==> src/rtl/csplit_pkg.sv <==
// Shared types and helpers for the 4-way split/copy sequencing controller.
package csplit_pkg;

  localparam int unsigned N_BRANCH = 4;

  typedef enum logic [1:0] {
    IDLE    = 2'd0,
    ISSUE   = 2'd1,
    WAIT    = 2'd2,
    RELEASE = 2'd3
  } state_e;

  // Timeout counter width; at least one bit so a disabled timeout still elaborates.
  function automatic int unsigned cnt_width(input int unsigned timeout_cycles);
    int unsigned w;
    w = $clog2(timeout_cycles + 1);
    return (w < 1) ? 1 : w;
  endfunction

endpackage

==> src/rtl/csplit_ack_tracker.sv <==
// Per-token branch mask and acknowledge bookkeeping for the split controller.
module csplit_ack_tracker
  import csplit_pkg::*;
(
  input  logic                clk,
  input  logic                rstn,
  input  logic                accept,
  input  logic                capture,
  input  logic [N_BRANCH-1:0] mask_in,
  input  logic [N_BRANCH-1:0] ack_in,
  output logic                all_acked_c,
  output logic                spurious_c
);

  logic [N_BRANCH-1:0] mask_r;
  logic [N_BRANCH-1:0] ack_r;
  logic [N_BRANCH-1:0] bad_c;

  always_ff @(posedge clk or negedge rstn) begin
    if (!rstn) begin
      mask_r <= '0;
      ack_r  <= '0;
    end else if (accept) begin
      mask_r <= mask_in;
      ack_r  <= '0;
    end else if (capture) begin
      ack_r <= ack_r | (ack_in & mask_r);
    end
  end

  // Includes acks arriving this cycle so completion is seen without an extra cycle.
  assign all_acked_c = ((ack_r | ack_in) & mask_r) == mask_r;

  // Outside the ISSUE/WAIT window every ack is unexpected.
  assign bad_c      = capture ? (ack_in & (~mask_r | ack_r)) : ack_in;
  assign spurious_c = |bad_c;

endmodule

==> src/rtl/csplit4_seq_ctrl.sv <==
// Sequencing controller: accepts a token, drives enabled branches, collects acks, frees upstream.
module csplit4_seq_ctrl
  import csplit_pkg::*;
#(
  parameter int unsigned DATA_WIDTHI    = 32,
  parameter int unsigned COPY           = 0,
  parameter int unsigned SPLITTER       = 1,
  parameter int unsigned DATA_WIDTHOUT0 = 5,
  parameter int unsigned DATA_WIDTHOUT1 = 10,
  parameter int unsigned DATA_WIDTHOUT2 = 3,
  parameter int unsigned DATA_WIDTHOUT3 = 2,
  parameter int unsigned TIMEOUT_CYCLES = 255
) (
  input  logic                                                  clk,
  input  logic                                                  rstn,
  input  logic                                                  i_drive,
  input  logic [DATA_WIDTHI-1:0]                                i_data,
  input  logic [N_BRANCH-1:0]                                   i_mask_4,
  input  logic [N_BRANCH-1:0]                                   i_freeNext_4,
  input  logic                                                  i_clr,
  output logic                                                  o_free,
  output logic [N_BRANCH-1:0]                                   o_driveNext_4,
  output logic [COPY*DATA_WIDTHI+SPLITTER*DATA_WIDTHOUT0-1:0]   o_data0,
  output logic [COPY*DATA_WIDTHI+SPLITTER*DATA_WIDTHOUT1-1:0]   o_data1,
  output logic [COPY*DATA_WIDTHI+SPLITTER*DATA_WIDTHOUT2-1:0]   o_data2,
  output logic [COPY*DATA_WIDTHI+SPLITTER*DATA_WIDTHOUT3-1:0]   o_data3,
  output logic                                                  o_busy,
  output logic                                                  o_timeout,
  output logic                                                  o_overrun,
  output logic                                                  o_spurious
);

  localparam int unsigned W0    = COPY*DATA_WIDTHI + SPLITTER*DATA_WIDTHOUT0;
  localparam int unsigned W1    = COPY*DATA_WIDTHI + SPLITTER*DATA_WIDTHOUT1;
  localparam int unsigned W2    = COPY*DATA_WIDTHI + SPLITTER*DATA_WIDTHOUT2;
  localparam int unsigned W3    = COPY*DATA_WIDTHI + SPLITTER*DATA_WIDTHOUT3;
  localparam int unsigned OFF1  = DATA_WIDTHI - DATA_WIDTHOUT0;
  localparam int unsigned OFF2  = OFF1 - DATA_WIDTHOUT1;
  localparam int unsigned OFF3  = OFF2 - DATA_WIDTHOUT2;
  localparam int unsigned CNT_W = cnt_width(TIMEOUT_CYCLES);
  localparam bit          TO_EN = (TIMEOUT_CYCLES != 0);
  localparam logic [CNT_W-1:0] CNT_LAST =
    CNT_W'((TIMEOUT_CYCLES == 0) ? 0 : TIMEOUT_CYCLES - 1);

  state_e               state_q, state_d;
  logic [CNT_W-1:0]     cnt_q, cnt_d;
  logic                 accept_c;
  logic                 capture_c;
  logic                 free_d;
  logic [N_BRANCH-1:0]  drive_d;
  logic                 timeout_set_c;
  logic                 overrun_set_c;
  logic                 all_acked_c;
  logic                 spurious_c;
  logic [W0-1:0]        slice0_c;
  logic [W1-1:0]        slice1_c;
  logic [W2-1:0]        slice2_c;
  logic [W3-1:0]        slice3_c;
  logic                 unused_data_c;

  // Branch payloads: full copy, or MSB-first consecutive slices.
  if (COPY != 0) begin : g_copy
    assign slice0_c = i_data;
    assign slice1_c = i_data;
    assign slice2_c = i_data;
    assign slice3_c = i_data;
  end else begin : g_split
    assign slice0_c = i_data[DATA_WIDTHI-1 -: W0];
    assign slice1_c = i_data[OFF1-1 -: W1];
    assign slice2_c = i_data[OFF2-1 -: W2];
    assign slice3_c = i_data[OFF3-1 -: W3];
  end

  // Low bits below the last slice are intentionally dropped.
  assign unused_data_c = ^i_data;

  assign capture_c     = (state_q == ISSUE) || (state_q == WAIT);
  assign overrun_set_c = i_drive && (state_q != IDLE);

  csplit_ack_tracker u_ack_tracker (
    .clk         (clk),
    .rstn        (rstn),
    .accept      (accept_c),
    .capture     (capture_c),
    .mask_in     (i_mask_4),
    .ack_in      (i_freeNext_4),
    .all_acked_c (all_acked_c),
    .spurious_c  (spurious_c)
  );

  always_comb begin
    state_d       = state_q;
    cnt_d         = '0;
    accept_c      = 1'b0;
    free_d        = 1'b0;
    drive_d       = '0;
    timeout_set_c = 1'b0;
    unique case (state_q)
      IDLE: begin
        if (i_drive) begin
          accept_c = 1'b1;
          drive_d  = i_mask_4;
          state_d  = ISSUE;
        end
      end
      ISSUE: begin
        state_d = WAIT;
      end
      WAIT: begin
        if (all_acked_c) begin
          free_d  = 1'b1;
          state_d = RELEASE;
        end else if (TO_EN && (cnt_q == CNT_LAST)) begin
          free_d        = 1'b1;
          timeout_set_c = 1'b1;
          state_d       = RELEASE;
        end else begin
          cnt_d = cnt_q + CNT_W'(1);
        end
      end
      RELEASE: begin
        state_d = IDLE;
      end
      default: begin
        state_d = IDLE;
      end
    endcase
  end

  always_ff @(posedge clk or negedge rstn) begin
    if (!rstn) begin
      state_q       <= IDLE;
      cnt_q         <= '0;
      o_free        <= 1'b0;
      o_driveNext_4 <= '0;
      o_busy        <= 1'b0;
      o_timeout     <= 1'b0;
      o_overrun     <= 1'b0;
      o_spurious    <= 1'b0;
    end else begin
      state_q       <= state_d;
      cnt_q         <= cnt_d;
      o_free        <= free_d;
      o_driveNext_4 <= drive_d;
      o_busy        <= (state_d != IDLE);
      // Sticky flags: a set in the same cycle as i_clr wins.
      o_timeout     <= timeout_set_c | (o_timeout  & ~i_clr);
      o_overrun     <= overrun_set_c | (o_overrun  & ~i_clr);
      o_spurious    <= spurious_c    | (o_spurious & ~i_clr);
    end
  end

  always_ff @(posedge clk or negedge rstn) begin
    if (!rstn) begin
      o_data0 <= '0;
      o_data1 <= '0;
      o_data2 <= '0;
      o_data3 <= '0;
    end else if (accept_c) begin
      o_data0 <= slice0_c;
      o_data1 <= slice1_c;
      o_data2 <= slice2_c;
      o_data3 <= slice3_c;
    end
  end

endmodule

==> config.mk <==
export PLATFORM = ihp-sg13g2
export DESIGN_NAME = csplit4_seq_ctrl
export DESIGN_NICKNAME = d
export VERILOG_FILES = /design/src/rtl/csplit_pkg.sv /design/src/rtl/csplit_ack_tracker.sv /design/src/rtl/csplit4_seq_ctrl.sv
export SDC_FILE = /design/constraint.sdc
export NUM_CORES = 1
export LEC_CHECK = 0
export ABC_AREA = 1
export BUFFER_PORTS_ARGS = -buffer_cell sg13g2_buf_2
export CORE_ASPECT_RATIO = 0.75
export CORE_MARGIN = 20
export CORE_UTILIZATION = 45
export CTS_CLUSTER_DIAMETER = 150
export DETAILED_ROUTE_END_ITERATION = 8
export GPL_ROUTABILITY_DRIVEN = 0
export PLACE_DENSITY = 0.73
export SLEW_MARGIN = 5
export SYNTH_ARGS = -nofsm -noshare
export SYNTH_HDL_FRONTEND = slang
export SYNTH_HIERARCHICAL = 1
export SYNTH_SLANG_ARGS = --single-unit
==> constraint.sdc <==
create_clock -name clk -period 2.5 [get_ports clk]
set_input_delay 0.25 -clock clk [delete_from_list [all_inputs] [get_ports clk]]
set_output_delay 0.25 -clock clk [all_outputs]
set_load 0.01 [all_outputs]
==> results, run 1 <==
- The die covers 17200 um^2.
- The end of the critical path is o_data3[0]$_DFFE_PN0P_.
- Measured against the total synthesized area, the mux share comes to 12.1%.
- The number of inserted diodes is 0.
- The time the final worst path needs with I/O delays and setup is 1.18 ns.
- The number of standard cells after synthesis is 172.
- The vertical die dimension is 119 um.
- Summing every instance area after synthesis gives 3710 um^2.
- The clock tree buffer depth is 2.
- Setup repair after global routing left no endpoint under its margin.
- The max-fanout violation count is 0.
- For this design, the sink count on the clock tree is 47.
- The leading area contributor after synthesis is sg13g2_dfrbpq_1.
- The largest net degree at the start of global routing is 9.
- Ranked by total cell area, the synthesized netlist is headed by sg13g2_dfrbpq_1 (62%), sg13g2_mux2_1 (8.3%), sg13g2_mux2_2 (3.8%).
- The number of buffers inserted by post-CTS setup repair is 0.
- The area growth from synthesis to layout is 17.0%.
- The endpoint identified for the worst register-to-register timing path is o_data3[0]$_DFFE_PN0P_.
- The via count of the first global-routing pass came to 1470.
- Dividing total power by cell area gives a power density of 550 nW/um^2.
- During synthesis, Yosys emitted a total of 4 warnings.
- The slack of the critical path is 1.32 ns.
- The slack of the worst reg-to-reg path is 1.32 ns.
- During I/O placement, the number of pins put on the boundary was 73.
- At the worst endpoint, the arrival time is 1.29 ns.
- The final number of max-transition violations is 0.
- The number of I/O port buffers is 60.
- The kind of launch point of the worst setup path is a flop.
- Summed over all layers, the global routing overflow is 0.
- The worst hold path belongs to the class input port to flop.
- The first global-routing pass estimated 9630 um of wire.
- Detailed placement finished with a half-perimeter wire length of 4960 um.
- In this run the number of H-tree levels came out at 3.
- The post-cts hold buffer count is 0.
- The flow ran to the end, and the final reports show no timing, DRC or antenna violations.
- The dominant combinational cell family by area after synthesis is simple AND/OR/NAND/NOR gates.
- The area share of the largest cell type after synthesis is 62.1%.
- The tightest slew margin relative to the limit is 91.7%.
- The number of nets in the synthesized netlist is 216.
- Setup violations remaining at the end of the flow were counted as 0.
- Adding up every negative setup slack in the final design gives 0 ns.
- In this run, post-CTS repair resized a total of 0 instances.
- The first detailed-routing pass ran for 4 iterations.
- The setup skew after layout is 0.00604 ns.
- The count of standard-cell rows is 20.
- After detailed routing, the total wire length is 6150 um.
- The CTS root buffer is sg13g2_buf_4.
- Cells with a size suffix above 1 make up 37.6% of the layout.
- Summing all flip-flop and latch instances after layout gives 2300 um^2.
- Counting distinct cell types in the post-synthesis netlist gives 22.
- The synthesized area per cell is 21.6 um^2.
- The DRC violation count after routing is 0.
- The post-synthesis share of cell area spent on and, or, nand and nor gates is 15.4%.
- The CTS tree is built.
- Counting cells, the worst reg-to-reg path comes to 5.
- After clock tree synthesis, the clock-pin slew on the worst setup and hold paths is 0.05 ns.
- The CTS buffer count is 9.
- The final clock period utilization by the worst path is 47.3%.
- The area of placed instances is 4200 um^2.
- Global routing consumed, over all layers together, 5.15% of the routing resources.
- Of the total synthesized cell area, the portion taken by XOR and XNOR cells is 0.391%.
- The final standard cell area without fillers is 4340 um^2.
- The largest voltage drop on the vdd net is 0.00351 V.
- Based on the critical path, the design can be clocked at up to 846 MHz.
- The leakage power is 241 nW.
- The worst setup path is captured at a flop.
- Using the TritonRoute via totals, the vias-per-cell ratio works out to 5.33.
- The fraction of the yosys area taken by sequential cells is 62.1%.
- In this run the worst path has a maximum fanout of 8.
- The count of nets left with antenna violations once routing finished came out at 0.
- The initial antenna violation count is 0.
- The kind of critical path is flop to flop.
- The starting utilization of the core area is 46.9%.
- For the worst setup path, the data required time is 2.61 ns.
- The footprint of the multi-input gates is 1140 um^2.
- After the first detailed-routing iteration, the DRC count stood at 49.
- Clock latency on the worst-skew pair, taken at its later pin, is 0.23 ns.
- The routed wire length per instance is 24.6 um.
- The number of nets in the final layout is 295.
- For the pin with the worst max-slew slack, the measured transition is 0.209 ns.
- In this run, synthesis produced a sequential element count of 47.
- Across all layers, the routed design uses 1333 vias.
- The launch point of the worst path is state_q[0]$_DFF_PN0_.
- The hold violation count in the final report is 0.
- The compound-gate portion of the synthesized area is 3.03%.
- The number of fill cells is 466.
- OpenSTA, run right after detailed placement, puts the worst setup slack at 1.25 ns.
- The startpoint identified for the worst register-to-register timing path is state_q[0]$_DFF_PN0_.
- The count of maximum capacitance violations is 0.
- The number of tap cells inserted is 0.
- From left edge to right edge, the die measures 145 um.
- The standard cell core area is 7910 um^2.
-- layout by cell type, fill, tap and decap left out --
cell	count
sg13g2_nand4_1	1
sg13g2_a21o_1	1
sg13g2_a21oi_1	7
sg13g2_nor2_2	4
sg13g2_inv_2	5
sg13g2_inv_4	2
sg13g2_nand2_1	18
sg13g2_nand2_2	7
sg13g2_buf_4	9
sg13g2_nand3_1	10
sg13g2_nand2b_1	1
sg13g2_nor3_1	6
sg13g2_dfrbpq_1	47
sg13g2_buf_1	12
sg13g2_nor2_1	11
sg13g2_buf_2	60
sg13g2_inv_1	13
sg13g2_nand3b_1	3
sg13g2_mux2_2	7
sg13g2_mux2_1	17
sg13g2_nor2b_1	4
sg13g2_xnor2_1	1
sg13g2_o21ai_1	4
-- worst max-delay path: stages (launching register included) --
cell	delay, ns
sg13g2_dfrbpq_1	0.21
sg13g2_nor2_2	0.06
sg13g2_nand2_2	0.09
sg13g2_buf_1	0.22
sg13g2_buf_1	0.25
sg13g2_mux2_2	0.23
-- where the power goes --
part           total [mW]  internal, mW  switching (mW)
combinational       0.601         0.322           0.279
sequential           1.50          1.40           0.100
clock               0.285         0.133           0.151
total                2.38          1.85           0.530
-- state kept, by name (all words and copies together), names as in the netlist --
signal	cells
o_data3	2
u_ack_tracker/mask_r	4
cnt_q	8
o_data2	3
o_overrun	1
state_q	2
o_free	1
u_ack_tracker/ack_r	4
o_busy	1
o_data1	10
o_driveNext_4	4
o_timeout	1
o_spurious	1
o_data0	5
-- cell families (layout without fill, tap and decap cells) --
group,count (synthesis),count (layout)
flops,47,47
compound gates,12,12
mux,24,24
buf+inv,23,101
xor+xnor,1,1
simple gates,65,65
-- synth_stat cells, drive strengths merged --
| cell type | number |
|---|---|
| nand3b | 3 |
| nor2b | 4 |
| nand3 | 10 |
| buf | 4 |
| nand2 | 25 |
| nor2 | 15 |
| nor3 | 6 |
| a21o | 1 |
| o21ai | 4 |
| inv | 19 |
| nand4 | 1 |
| xnor2 | 1 |
| dfrbpq | 47 |
| nand2b | 1 |
| mux2 | 24 |
| a21oi | 7 |
-- final cells by class --
type                       count  share of cell area (%)
multi-input combinational    102                    26.4
sequential                    47                    53.1
clock inverter                 1                   0.125
clock buffer                   9                    3.01
inverter                      19                    2.84
timing repair buffer          72                    14.6
-- per-stage QoR --
stage	hold slack [ns]	instances	power (mW)	utilization, %
2_1_floorplan	0.270	172	1.92	-
3_3_place_gp	0.282	240	2.11	53.1
3_5_place_dp	0.287	240	2.13	53.1
4_1_cts	0.165	250	2.42	54.8
5_1_grt	0.151	250	2.50	54.8
6_report	0.178	250	2.38	54.8
-- worst min-delay path by stage --
stage,from,endpoint,slack [ns],cells after the start
final,i_mask_4[1],o_driveNext_4[1]$_DFF_PN0_,0.18,2
after CTS,i_mask_4[1],o_driveNext_4[1]$_DFF_PN0_,0.17,2
after global placement,o_timeout$_DFF_PN0_,o_timeout$_DFF_PN0_,0.28,2
after detailed placement,o_timeout$_DFF_PN0_,o_timeout$_DFF_PN0_,0.29,2
after global routing,i_mask_4[2],o_driveNext_4[2]$_DFF_PN0_,0.15,2
after floorplan,cnt_q[5]$_DFF_PN0_,cnt_q[5]$_DFF_PN0_,0.27,2
-- per-layer routing --
layer | share of wire [%] | vias to the layer above | track usage (%) | wire [um]
Metal1 | - | 759 | - | -
Metal2 | 53 | 560 | 12.9 | 3240
Metal3 | 46 | 14 | 8.28 | 2830
Metal4 | 1.2 | 0 | 0 | 73
Metal5 | 0 | - | 0 | 0
No activity file was read; power rests on OpenSTA's default activity.
==> run 2: changes to the inputs <==
clock period = 1.1 ns   (was 2.5 ns; I/O delays follow)
==> run 2 against run 1 <==
Effect of this change: core utilization grew 0.25 points; worst hold slack lost 0.14 ns; sequential share of layout area shrank 0.24 points; critical path type unchanged; largest power group unchanged.
==> results, run 2 (same netlist as run 1, synthesis figures left out) <==
- The number of nets with antenna violations after detailed routing is 0.
- The total wire length after detailed routing is 6210 um.
- IR analysis of the VDD net gives a maximum drop of 0.0118 V.
- The first TritonRoute pass finished after 4 iterations.
- In the final layout, the registers with the most flip-flops are o_data1 (10), cnt_q (8), o_data0 (5).
- The clock latency reported for the late side of the worst-skew pair is 0.23 ns.
- The library cells used most frequently in the layout, excluding fill and tap cells, are sg13g2_buf_2 (63), sg13g2_dfrbpq_1 (47), sg13g2_nand2_1 (18).
- The initialized floorplan defines 20 standard-cell rows.
- The final cell utilization of the core is 55.1%.
- The kind of critical path is flop to flop.
- Data on the critical path is required at its endpoint by 1.22 ns.
- Setup violations remaining at the end of the flow were counted as 0.
- In the global route stage, overall resource usage came out at 5.19%.
- The via-per-instance ratio is 5.37.
- The worst setup path is launched from a flop.
- The initial antenna violation count is 0.
- The post-cts gate resize count is 0.
- The number of tap cells inserted is 0.
- Entering global routing, the biggest net connects 9 pins.
- Once the floorplan was initialized, standard cells occupied 46.9% of the core.
- Counting tap cells, the placed design contains a total of 241 instances.
- The register with the highest flop count is o_data1.
- In this run the tool buffered the top-level ports with 60 buffer cells.
- Once layout is complete, the cells apart from fillers number 251.
- In this run the worst path has a maximum fanout of 8.
- The aggregate global routing overflow is 0.
- The wire length of the first global-routing pass is 9650 um.
- The path class of the lowest-slack min-delay path is input port to flop.
- The final standard cell area without fillers is 4360 um^2.
- The vertical die dimension is 119 um.
- The hold violation count in the final report is 0.
- Cells with a size suffix above 1 make up 39.0% of the layout.
- For this design, the CTS-stage hold fixing added 0 buffers.
- The area of placed instances is 4220 um^2.
- The leakage power is 250 nW.
- The most common cell after layout, fill and taps aside is sg13g2_buf_2.
- The via count is 1348.
- Setup repair after global routing left no endpoint under its margin.
- The floorplan step defined a die boundary enclosing 17200 um^2.
- CTS built an H-tree with a depth of 3.
- The sum of net half-perimeters after detailed placement is 5010 um.
- 0 antenna diodes ended up in the layout.
- The CTS buffer count is 9.
- The number of flip-flops in the largest register is 10.
- The DRC violation count after routing is 0.
- For the pin with the worst max-slew slack, the measured transition is 0.216 ns.
- In the final design database the tool counted 296 nets.
- The number of fill cells is 424.
- The total I/O pin count is 73.
- In this run the power density over the cells is 1250 nW/um^2.
- The max-fanout violation count is 0.
- The number of buffers inserted by post-CTS setup repair is 0.
- The routed wire length per instance is 24.7 um.
- The post-placement setup slack is 0.123 ns.
- The clock tree buffer depth is 2.
- Measured against its own limit, the worst slew margin works out to 91.4%.
- The final number of max-transition violations is 0.
- For the final routed database, the setup TNS stands at 0 ns.
- After the first detailed-routing iteration, the DRC count stood at 66.
- The tool flagged a number of max-cap violations equal to 0.
- The CTS root buffer is sg13g2_buf_4.
- The final clock period utilization by the worst path is 89.9%.
- From left edge to right edge, the die measures 145 um.
- The clock-pin slew on the worst setup and hold paths is 0.05 ns.
- The run finished with clean final reports.
- Data on the critical path arrives at its endpoint at 1.11 ns.
- The clock sink total is 47.
- The time the final worst path needs with I/O delays and setup is 0.989 ns.
- Setup slack on the critical path of the routed design comes to 0.111 ns.
- The setup skew after layout is 0.00479 ns.
- TritonCTS built the clock tree.
- The standard cell core area is 7910 um^2.
- The via count of the first global-routing pass is 1471.
- Timing would allow up to 1010 MHz.
- Compared with the post-synthesis result, the final layout area differs by 17.5%.
- The critical path endpoint category is a flop.
[run 2: cell count changes in the layout (fill, tap and decap cells not counted)]
cell / before / now
sg13g2_buf_1: 12 / 9
sg13g2_buf_4: 9 / 10
sg13g2_buf_2: 60 / 63
[run 2: worst max-delay path, cell delays in order, from the launching register on]
cell and delay [ns]:
sg13g2_dfrbpq_1 0.20, sg13g2_inv_2 0.04, sg13g2_nor2_2 0.07, sg13g2_inv_2 0.05
sg13g2_nand2_1 0.12, sg13g2_nand3_1 0.11, sg13g2_nand2_1 0.06, sg13g2_nand2_2 0.06
sg13g2_inv_2 0.03, sg13g2_nand2_2 0.04, sg13g2_a21o_1 0.10
[run 2: metrics by stage]
step / power, mW / hold WS [ns]
global placement: 4.81 / 0.270
global route: 5.69 / 0.00746
floorplan: 4.36 / 0.199
CTS: 5.49 / 0.0254
finish: 5.43 / 0.0339
detailed placement: 4.85 / 0.273
[run 2: layer usage]
metal | track usage [%] | share of wire [%] | wire [um] | vias to the layer above
Metal1 | - | - | - | 759
Metal2 | 12.6 | 53 | 3290 | 582
Metal3 | 8.71 | 46 | 2880 | 7
Metal4 | 0 | 0.66 | 41 | 0
Metal5 | 0 | 0 | 0 | -
[run 2: layout make-up]
| class | instances | area (um^2) | share of cell area [%] |
|---|---|---|---|
| clock buffers | 9 | 131 | 3.00 |
| multi-input cells | 102 | 1140 | 26.3 |
| inverters | 19 | 123 | 2.83 |
| flip-flops and latches | 47 | 2300 | 52.8 |
| clock inverters | 1 | 5.44 | 0.125 |
| repair buffers | 73 | 651 | 14.9 |
[run 2: power breakdown]
part	switching [mW]	internal, mW	total (mW)
Combinational	0.634	0.740	1.37
Clock	0.347	0.303	0.650
Sequential	0.229	3.18	3.41
Total	1.21	4.22	5.43
[run 2: path summary, 6_finish.rpt]
check / cells after the start / startpoint / end / slack [ns]
hold / removal: 2 / i_mask_4[1] / o_driveNext_4[1]$_DFF_PN0_ / 0.03
setup / recovery: 10 / state_q[1]$_DFF_PN0_ / o_spurious$_DFF_PN0_ / 0.11
max in group asynchronous: 3 / rstn / cnt_q[5]$_DFF_PN0_ / 0.67
setup reg to reg: 10 / state_q[1]$_DFF_PN0_ / o_spurious$_DFF_PN0_ / 0.11
hold reg to reg: 2 / o_overrun$_DFF_PN0_ / o_overrun$_DFF_PN0_ / 0.29
min in group asynchronous: 1 / rstn / cnt_q[2]$_DFF_PN0_ / 0.11
==> run 3: changes to the inputs <==
CORE_UTILIZATION = 51   (was 45)
PLACE_DENSITY = 0.81   (was 0.73)
==> run 3 against run 2 <==
Effect of this change: sequential cell count is the same; die area decreased by 8.2%; critical path depth unchanged; power up 0.31%; maximum frequency is 0.11% higher; cell count up 0.40%; core utilization increased by 10 points; worst hold slack improved by 0.0035 ns; non-clock buffer count rose by 1; critical path type unchanged; largest power group unchanged; highest routed layer is now Metal5.
==> results, run 3 (same netlist as run 1, synthesis figures left out) <==
- The total power draw is 5.45 mW.
- The library cell contributing the largest single delay on the critical path is sg13g2_dfrbpq_1.
- The aggregate global routing overflow is 0.
- The critical path goes through inv_2, nor2_2, inv_2, nand2_1, nand3_1, nand2_2, nand2_2, inv_2, nand2_2, a21o_1.
- The H-tree generated during clock tree synthesis spans 3 levels.
- Leaving out fill and tap cells, the most frequent cells in the layout are sg13g2_buf_2 (62), sg13g2_dfrbpq_1 (47), sg13g2_nand2_1 (18).
- The CTS tree is built.
- Registers are responsible for 62.4% of the overall power.
- The max-fanout violation count is 0.
- The run finished with clean final reports.
- The count of maximum capacitance violations is 0.
- The launch point of the worst path is state_q[1]$_DFF_PN0_.
- The via count of the first global-routing pass was 1488.
- The worst setup path is captured at a flop.
- The final number of max-transition violations is 0.
- The worst hold path was traced through 2 stages.
- The area of the die is 15800 um^2.
- The die is 138 um wide.
- The layout overhead on the synthesized area is 17.5%.
- The CTS root buffer is sg13g2_buf_4.
- Setup violations remaining at the end of the flow were counted as 0.
- The fraction of power consumed by combinational cells is 25.7%.
- Along the worst path, the maximum fanout reaches 8.
- The largest registers in the layout are o_data1 (10), cnt_q (8), o_data0 (5).
- The internal power summed over all cells is 4.23 mW.
- Derived from the worst setup path, the maximum achievable clock frequency is 1010 MHz.
- From bottom edge to top edge, the die measures 114 um.
- After filler insertion, the fill cell instance count of the layout stands at 326.
- The finished layout holds 252 standard cells, fillers aside.
- The number of nets with antenna violations after detailed routing is 0.
- The setup path with the least slack is of type flop to flop.
- The largest single stage delay on the critical path is 0.20 ns.
- The footprint of the flip-flops and latches is 2300 um^2.
- The global-route usage over all layers is 5.74%.
- After detailed routing, the wire length on Metal2 is 3090 um.
- The register with the most flip-flops in the layout has 10 of them.
- The initialized floorplan defines 18 standard-cell rows.
- The post-cts gate resize count is 0.
- The leakage power is 170 nW.
- Headroom to the max-slew limit came out at 91.1%.
- The core region is 6660 um^2.
- Wire segments on Metal4 add up to 127 um in the final route.
- The smallest hold slack is 0.0374 ns.
- The number of tap cells inserted is 0.
- Dividing the detail-routed via count by the number of cells gives 5.56.
- The number of I/O port buffers is 60.
- Between clock sinks in the finished design, the worst skew comes to 0.00263 ns.
- The total wire length after detailed routing is 6230 um.
- The via count is 1400.
- The DRC violation count after routing is 0.
- For the worst setup path, the data required time is 1.22 ns.
- No sink is reached through more buffers than the 2 on the longest clock path.
- The routed wire length per instance is 24.7 um.
- The time the final worst path needs with I/O delays and setup is 0.988 ns.
- The initial antenna violation count was 0.
- The sum of negative setup slack is 0 ns.
- Cells with a size suffix above 1 make up 38.1% of the layout.
- The final clock period utilization by the worst path is 89.8%.
- The clock sink total is 47.
- Setup repair after global routing left no endpoint under its margin.
- The clock share of power is 11.9%.
- Clock tree synthesis inserted a total of 9 buffers.
- The endpoint of the worst register-to-register path is o_spurious$_DFF_PN0_.
- After the first detailed-routing iteration, the DRC count stood at 56.
- After the last flow step, the layout net total stands at 297.
- The initial utilization of the core area, before any placement, comes to 55.7%.
- The switching share of power is 22.5%.
- After detailed placement, the design holds a cell count of 242.
- The data arrival time of the critical path is 1.10 ns.
- The hold violation count in the final report was 0.
- The reported net switching power is 1.22 mW.
- The tightest min-delay check is of the input port to flop type.
- The clock-pin slew on the worst setup and hold paths is 0.04 ns.
- The footprint of the multi-input gates is 1140 um^2.
- Once the clock tree was built, the setup fixing pass inserted 0 buffers.
- The largest voltage drop on the vdd net is 0.0109 V.
- The end of the critical path is o_spurious$_DFF_PN0_.
- The later pin in the worst-skew pair is clocked with a latency of 0.23 ns.
- The most common cell after layout, fill and taps aside is sg13g2_buf_2.
- The number of inserted diodes is 0.
- The worst register-to-register path has a setup slack of 0.11 ns.
- The post-cts hold buffer count is 0.
- The worst setup path is launched from a flop.
- More flip-flops sit in one register than any other, and that register is o_data1.
- For the pin with the worst max-slew slack, the measured transition is 0.222 ns.
- The first global-routing pass estimated 9730 um of wire.
- The launch instance of the worst register-to-register path is state_q[1]$_DFF_PN0_.
- Wire segments on Metal3 add up to 3010 um in the final route.
- Counting cells, the worst reg-to-reg path comes to 10.
- The iteration count of the initial detailed-routing pass is 4.
- Entering global routing, the biggest net connects 9 pins.
- The total I/O pin count is 73.
- The power per cell area is 1250 nW/um^2.
- After legalization and detailed placement, the total HPWL measured 5070 um.
run 3: cell types whose count changed in the layout (fill, tap and decap cells not counted):
cell          previous run  this run
sg13g2_buf_1             9        12
sg13g2_buf_2            63        62
sg13g2_buf_4            10         9
run 3: worst max-delay path, delay by kind of cell (launching register included):
kind / cells / cell delay (ns)
AOI/OAI and AO/OA: 1 / 0.10
and+or+nand+nor: 6 / 0.47
buffers and inverters: 3 / 0.11
DFF: 1 / 0.20
run 3: power groups by stage:
stage	logic (mW)	registers, mW	clock network [mW]
final	1.40	3.40	0.647
after global routing	1.54	3.46	0.725
after CTS	1.43	3.41	0.668
after detailed placement	1.42	3.44	0
after global placement	1.39	3.41	0
after floorplan	0.872	3.49	0
run 3: per-stage QoR:
stage          instance area, um^2  setup slack (ns)  util, %
3_3_place_gp                  4220             0.145     63.3
6_report                      4360             0.112     65.4
3_5_place_dp                  4220             0.118     63.3
4_1_cts                       4360             0.106     65.4
2_1_floorplan                 3710             0.206        -
5_1_grt                       4360            0.0201     65.4
run 3: routing by layer:
metal | GRT usage (%) | up-vias | share of wire (%)
Metal4 | 0 | 2 | 2.0
Metal2 | 13.6 | 615 | 50
Metal5 | 0 | - | 0.048
Metal3 | 9.86 | 22 | 48
Metal1 | - | 761 | -
run 3: cell type report:
| cell class | instances | area share, % |
|---|---|---|
| Clock buffer | 9 | 3.00 |
| Clock inverter | 1 | 0.125 |
| Inverter | 19 | 2.83 |
| Multi-Input combinational cell | 102 | 26.3 |
| Sequential cell | 47 | 52.9 |
| Timing Repair Buffer | 74 | 14.9 |
run 3: worst min-delay path by stage:
stage / start / endpoint
floorplan: i_mask_4[0] / o_driveNext_4[0]$_DFF_PN0_
global placement: i_mask_4[1] / o_driveNext_4[1]$_DFF_PN0_
detailed placement: i_mask_4[3] / o_driveNext_4[3]$_DFF_PN0_
CTS: i_mask_4[0] / o_driveNext_4[0]$_DFF_PN0_
global route: i_mask_4[0] / o_driveNext_4[0]$_DFF_PN0_
finish: i_mask_4[0] / o_driveNext_4[0]$_DFF_PN0_
